`config.mk`:
```
export PLATFORM = ihp-sg13g2
export DESIGN_NAME = and2_gate
export DESIGN_NICKNAME = d
export VERILOG_FILES = /design/src/rtl/and2_gate.sv
export SDC_FILE = /design/constraint.sdc
export NUM_CORES = 1
export LEC_CHECK = 0
export ABC_CLOCK_PERIOD_IN_PS = 2500
export BUFFER_PORTS_ARGS = -buffer_cell sg13g2_buf_1
export CORE_AREA = 24 24 87 90
export CTS_CLUSTER_SIZE = 7
export DETAILED_ROUTE_END_ITERATION = 12
export DIE_AREA = 0 0 111 114
export PLACE_DENSITY = 0.71
export SLEW_MARGIN = 40
export SYNTH_ARGS = -nofsm -noshare
export SYNTH_HDL_FRONTEND = slang
export SYNTH_SLANG_ARGS = --single-unit
```
`constraint.sdc`:
```
create_clock -name clk -period 2.5 [get_ports clk]
set_clock_uncertainty 0.1 [all_clocks]
set_input_delay 0.25 -clock clk [delete_from_list [all_inputs] [get_ports clk]]
set_output_delay 0.25 -clock clk [all_outputs]
set_load 0.01 [all_outputs]
```
`src/rtl/and2_gate.sv`:
```
// and2_gate: bitwise AND with registered copy, rising-edge pulse and saturating high-cycle counter
module and2_gate #(
    parameter int WIDTH = 1,
    parameter int CNT_W = 16
) (
    input  logic             clk,
    input  logic             rst,
    input  logic [WIDTH-1:0] A,
    input  logic [WIDTH-1:0] B,
    input  logic             en,
    output logic [WIDTH-1:0] Y,
    output logic             all_ones,
    output logic [WIDTH-1:0] Y_q,
    output logic             rise,
    output logic [CNT_W-1:0] hi_count
);
    logic prev;
    assign Y        = A & B;
    assign all_ones = &Y;
    always_ff @(posedge clk) begin
        if (rst) begin
            Y_q      <= '0;
            prev     <= 1'b0;
            rise     <= 1'b0;
            hi_count <= '0;
        end else begin
            rise <= en & all_ones & ~prev;
            if (en) begin
                Y_q  <= Y;
                prev <= all_ones;
                if (all_ones && !(&hi_count)) hi_count <= hi_count + 1'b1;
            end
        end
    end
endmodule

```
==> impl_metrics.env, run 1 <==
export IMPL_yosys_top_cells_area="dfrbpq_1 51%, nor2_1 5.4%, mux2_1 5.2%"
export IMPL_die_area_um2=12700
export IMPL_arrival_ns=1.35
export IMPL_endpoint_kind="flip-flop"
export IMPL_drt_drc_violations_left=0
export IMPL_antenna_found_initial=0
export IMPL_detail_route_vias_per_cell=5.42
export IMPL_synth_ff_type="dfrbpq_1"
export IMPL_p_clk_share_pct=20.4
export IMPL_maxCapViolations=0
export IMPL_internal_power_mw=0.436
export IMPL_grt_pass1_wl_mm=4.95
export IMPL_critical_path_reg2reg_startpoint="hi_count[11]"
export IMPL_hp_start="Y_q"
export IMPL_drt_iter0_markers=63
export IMPL_relSlewSlack_pct=86.5
export IMPL_synth_top_cell_area_share_pct=50.7
export IMPL_dr_pass1_iters=4
export IMPL_cp_num_buf_inv=0
export IMPL_period_minus_slack_ns=1.38
export IMPL_crit_slowest_cell="nor4_2"
export IMPL_dp_final_hpwl_mm=2.50
export IMPL_finalHoldViolations=0
export IMPL_rsz0062_at_grt="no"
export IMPL_p_leak_nw=112
export IMPL_wl_mm=3.10
export IMPL_worstPathRequired_ns=2.47
export IMPL_setup_viol=0
export IMPL_htreeDepth=2
export IMPL_die_h_um=114
export IMPL_coreArea_um2=3800
export IMPL_p_sw_mw=0.0747
export IMPL_critPathKind="reg2reg"
export IMPL_power_density_nw_per_um2=245
export IMPL_die_width_um=111
export IMPL_hold_class="reg2reg"
export IMPL_cts_tree="done"
export IMPL_route_metal3_wl_mm=1.17
export IMPL_drive_gt1_share_pct=5.23
export IMPL_synth_warnings=1
export IMPL_diodes=0
export IMPL_cts_root_buf="buf_2"
export IMPL_total_power_mw=0.511
export IMPL_clock_latency_ns=0.19
export IMPL_crit_start="hi_count[11]"
export IMPL_cts_num_sinks=18
export IMPL_syn_area_um2=1740
export IMPL_worstSetupStartpointType="flip-flop"
export IMPL_endpoint="hi_count[1]"
export IMPL_io_pins=25
export IMPL_synth_cells=106
export IMPL_r2r_setup_slack_ns=1.12
export IMPL_dr_wl_metal4_um=76
export IMPL_final_nets=158
export IMPL_ir_drop_uv=1680
export IMPL_cts_setup_buffers=0
export IMPL_r2r_cells=4
export IMPL_finish_utilization_pct=54.8
export IMPL_crit_path_cell_trace="nand4_1 -> nor4_2 -> a21oi_1 -> nor3_1"
export IMPL_drv_fanout=0
export IMPL_swShare_pct=14.6
export IMPL_cp_top_family="simple AND/OR/NAND/NOR gates"
export IMPL_wl_metal2_mm=1.85
export IMPL_grt_pass1_vias=799
export IMPL_tap_cells=0
export IMPL_max_stage_delay_ns=0.35
export IMPL_ys_ff_latch=18
export IMPL_worst_pin_slew_ns=0.339
export IMPL_grt_overflow_total=0
export IMPL_path_clk_slew_ns=0.06
export IMPL_yosysTopAreaCell="dfrbpq_1"
export IMPL_placementRows=16
export IMPL_reg2reg_to="hi_count[1]"
export IMPL_cts_made_buffers=5
export IMPL_gp_congestion=0.503
export IMPL_seqPwrFrac_pct=76.5
export IMPL_synth_area_per_cell_um2=16.4
export IMPL_timing_final_max_slew_violations=0
export IMPL_cp_max_fo=8
export IMPL_crit_cells=4
export IMPL_grt_max_degree=9
export IMPL_start_util_pct=45.7
export IMPL_ant_nets=0
export IMPL_clockBufferDepth=2
export IMPL_syn_to_final_growth_pct=19.9
export IMPL_fin_crit_sh_pct=55.4
export IMPL_vias=829
export IMPL_finalSetupTns_ns=0
export IMPL_p_comb_share_pct=3.1
export IMPL_status="completed"
export IMPL_synth_distinct_cells=24
export IMPL_post_cts_resized=0
export IMPL_io_buffers=24
export IMPL_wl_per_cell_um=20.3
export IMPL_postCtsHoldBufs=0
export IMPL_max_freq_mhz=723
export IMPL_grtUsageTotal_pct=3.76
export IMPL_yosysMostFrequentCell="dfrbpq_1"
export IMPL_ys_top_cells_by_count="18 x dfrbpq_1, 13 x nor2_1, 9 x a21oi_1"
export IMPL_yosysSeqAreaShare_pct=50.7
-- power groups by stage --
stage | clock network, mW | logic [mW] | registers (mW)
finish | 0.104 | 0.0159 | 0.391
floorplan | 0 | 0.00921 | 0.397
global route | 0.122 | 0.0186 | 0.390
detailed placement | 0 | 0.0157 | 0.397
CTS | 0.109 | 0.0158 | 0.390
global placement | 0 | 0.0155 | 0.397
-- area by class of cell --
class                           instances  area [um^2]
Multi-Input combinational cell         75          777
Inverter                                8         43.5
Fill cell                             225         1720
Tie cell                               18          131
Clock buffer                            5         45.4
Sequential cell                        18          882
Timing Repair Buffer                   27          196
Clock inverter                          2         10.9
-- how the worst min path moves through the flow --
stage	slack, ns	cells after the start	end
after floorplan	0.18	1	rise
after global placement	0.16	1	rise
after detailed placement	0.17	1	rise
after CTS	0.18	1	rise
after global routing	0.20	3	Y_q
final	0.18	1	rise
-- layer usage --
layer	track usage, %	part of all wire [%]	up-vias
Metal4	0	2.4	0
Metal1	-	-	464
Metal2	10.5	60	345
Metal5	0	0	-
Metal3	5.29	38	20
-- cells in the final DEF (no fill, tap or decap), drive strengths merged, types with 2 or more instances in the layout --
cell / netlist / final
mux2: 6 / 6
a221oi: 2 / 2
nand3: 7 / 7
nand2: 4 / 4
nand4: 4 / 4
and4: 2 / 2
nor4: 5 / 5
a21oi: 9 / 9
inv: 8 / 10
buf: 4 / 32
o21ai: 3 / 3
nor2: 13 / 13
nor3: 8 / 8
tiehi: 1 / 18
dfrbpq: 18 / 18
nor2b: 6 / 6
-- per-stage QoR --
step                instances  hold slack (ns)  instance area (um^2)  worst slack [ns]
detailed placement        146            0.168                  2030              1.12
global placement          146            0.164                  2030              1.16
global route              153            0.205                  2080             0.954
floorplan                 123            0.183                  1860              1.27
CTS                       153            0.180                  2080              1.13
finish                    153            0.177                  2080              1.12
-- logic make-up (layout without fill, tap and decap cells) --
logic type             count (synthesis)  count (layout)  synth area share, %
muxes                                  6               6                 6.37
AOI/OAI and AO/OA                     15              15                 8.66
other                                  1              18                0.418
and+or+nand+nor                       54              54                 29.6
buffers and inverters                 12              42                 4.18
DFF                                   18              18                 50.7
-- registers in the layout, summed over array words and instances, names as in the netlist --
name,count
hi_count,16
Y_q,1
rise,1
(Power assumes the default switching activity.)
==> run 2: changes to the inputs <==
Settings changed: ABC_CLOCK_PERIOD_IN_PS 2500 to 1200, PLACE_DENSITY 0.71 to 0.73.
Clock period 2.5 ns to 1.2 ns, I/O delays scaled along.
==> impl_metrics.env, run 2 (synthesis gave the netlist of run 1 again) <==
export IMPL_status="completed"
export IMPL_tap_cells=0
export IMPL_final_common_cell="buf_1"
export IMPL_dp_final_hpwl_mm=2.88
export IMPL_p_clk_share_pct=20.6
export IMPL_timing_final_max_slew_violations=0
export IMPL_r2r_setup_slack_ns=0.05
export IMPL_io_buffers=24
export IMPL_final_nets=182
export IMPL_layout_common_cells="48 x buf_1, 18 x tiehi, 16 x dfrbpq_1"
export IMPL_ant_nets=0
export IMPL_drt_iter0_markers=58
export IMPL_maxCapViolations=0
export IMPL_final_cells=177
export IMPL_dr_wl_metal4_um=110
export IMPL_cts_num_sinks=18
export IMPL_finish_utilization_pct=60.8
export IMPL_wl_per_cell_um=20.2
export IMPL_critPathKind="reg2reg"
export IMPL_p_comb_share_pct=3.6
export IMPL_dr_pass1_iters=4
export IMPL_grt_overflow_total=0
export IMPL_rsz0062_at_grt="yes"
export IMPL_top_layer_used="Metal4"
export IMPL_syn_to_final_growth_pct=33.0
export IMPL_detail_route_vias_per_cell=5.35
export IMPL_vias=947
export IMPL_cts_made_buffers=5
export IMPL_placementRows=16
export IMPL_dp_cells=166
export IMPL_route_metal3_wl_mm=1.44
export IMPL_post_dp_cell_area_um2=2190
export IMPL_arrival_ns=1.10
export IMPL_worstPathRequired_ns=1.15
export IMPL_die_width_um=111
export IMPL_finalInstanceArea_um2=2310
export IMPL_clock_latency_ns=0.20
export IMPL_grt_pass1_vias=881
export IMPL_largest_register_ffs=16
export IMPL_cts_tree="done"
export IMPL_ff_latch_area_um2=885
export IMPL_max_freq_mhz=867
export IMPL_finalHoldViolations=0
export IMPL_hold_class="in2reg"
export IMPL_io_pins=25
export IMPL_diodes=0
export IMPL_worstSetupStartpointType="flip-flop"
export IMPL_grt_pass1_wl_mm=5.40
export IMPL_setup_viol=0
export IMPL_endpoint_kind="flip-flop"
export IMPL_ir_drop_uv=3510
export IMPL_cp_max_fo=6
export IMPL_htreeDepth=2
export IMPL_seqPwrFrac_pct=75.8
export IMPL_cts_root_buf="buf_2"
export IMPL_die_area_um2=12700
export IMPL_finalSetupTns_ns=0
export IMPL_start_util_pct=45.7
export IMPL_drv_fanout=0
export IMPL_path_clk_slew_ns=0.06
export IMPL_regMostFlops="hi_count"
export IMPL_holdWs_ns=0.0881
export IMPL_coreArea_um2=3800
export IMPL_relSlewSlack_pct=91.3
export IMPL_clockBufferDepth=2
export IMPL_drive_gt1_share_pct=10.2
export IMPL_p_leak_nw=99.9
export IMPL_wl_mm=3.57
export IMPL_antenna_found_initial=0
export IMPL_fin_crit_sh_pct=96.2
export IMPL_period_minus_slack_ns=1.15
export IMPL_internal_power_mw=0.910
export IMPL_die_h_um=114
export IMPL_grt_max_degree=9
export IMPL_gp_congestion=0.500
export IMPL_worst_pin_slew_ns=0.218
export IMPL_p_sw_mw=0.161
export IMPL_grtUsageTotal_pct=4.01
export IMPL_top_regs="hi_count: 16 flops, Y_q: 1 flops, rise: 1 flops"
export IMPL_nFillCells=214
export IMPL_wl_metal2_mm=2.02
export IMPL_power_density_nw_per_um2=464
export IMPL_drt_drc_violations_left=0
export IMPL_multi_input_area_um2=809
export IMPL_swShare_pct=15.0
run 2: cell types whose count changed in the layout (fill, tap and decap cells not counted):
| cell | delta |
|---|---|
| buf_1 | +21 |
| buf_2 | +1 |
| buf_4 | +2 |
| dfrbpq_1 | -2 |
| dfrbpq_2 | +2 |
| nand2_1 | -1 |
| nand2_2 | +1 |
| nor2_1 | -2 |
| nor2_2 | +2 |
| nor4_1 | -2 |
| nor4_2 | +2 |
run 2: layer usage:
metal / vias to the layer above / global-route usage (%)
Metal3: 25 / 5.51
Metal5: - / 0
Metal1: 518 / -
Metal4: 0 / 0
Metal2: 404 / 11.3
run 2: final timing paths:
path                    start  depth (start not counted)            to
setup / recovery  hi_count[7]                          5  hi_count[12]
hold / removal             en                          3           Y_q
setup reg to reg  hi_count[7]                          5  hi_count[12]
hold reg to reg           Y_q                          1          rise
run 2: cell type report:
class | count | share of cell area, %
clock buffers | 5 | 1.96
clock inverters | 2 | 0.471
inverters | 8 | 1.88
multi-input cells | 75 | 35.0
flip-flops and latches | 18 | 38.3
tie cells | 18 | 5.65
repair buffers | 51 | 16.7
run 2: what timing repair did:
action | in CTS | in global routing
pin swaps | 0 | 9
setup buffers | 0 | 4
setup endpoints to repair | 2 | 12
hold buffers | 0 | 0
resized for setup | 1 | 7
run 2: power by group through the flow:
stage,sequential (mW),combinational (mW),clock [mW]
detailed placement,0.826,0.0372,0
global route,0.810,0.0438,0.257
CTS,0.812,0.0375,0.229
finish,0.813,0.0384,0.221
global placement,0.826,0.0359,0
floorplan,0.828,0.0192,0
run 2: through the flow:
step	power [mW]	setup slack, ns
after floorplan	0.847	-0.0301
after global placement	0.862	0.0168
after detailed placement	0.863	-0.0573
after CTS	1.08	0.0141
after global routing	1.11	-0.0517
final	1.07	0.0462
run 2: worst max-delay path, stage by stage (launching register included):
cell      delay [ns]
dfrbpq_2        0.21
nand3_1         0.09
buf_4           0.11
nor4_2          0.22
nand3_1         0.13
a221oi_1        0.15
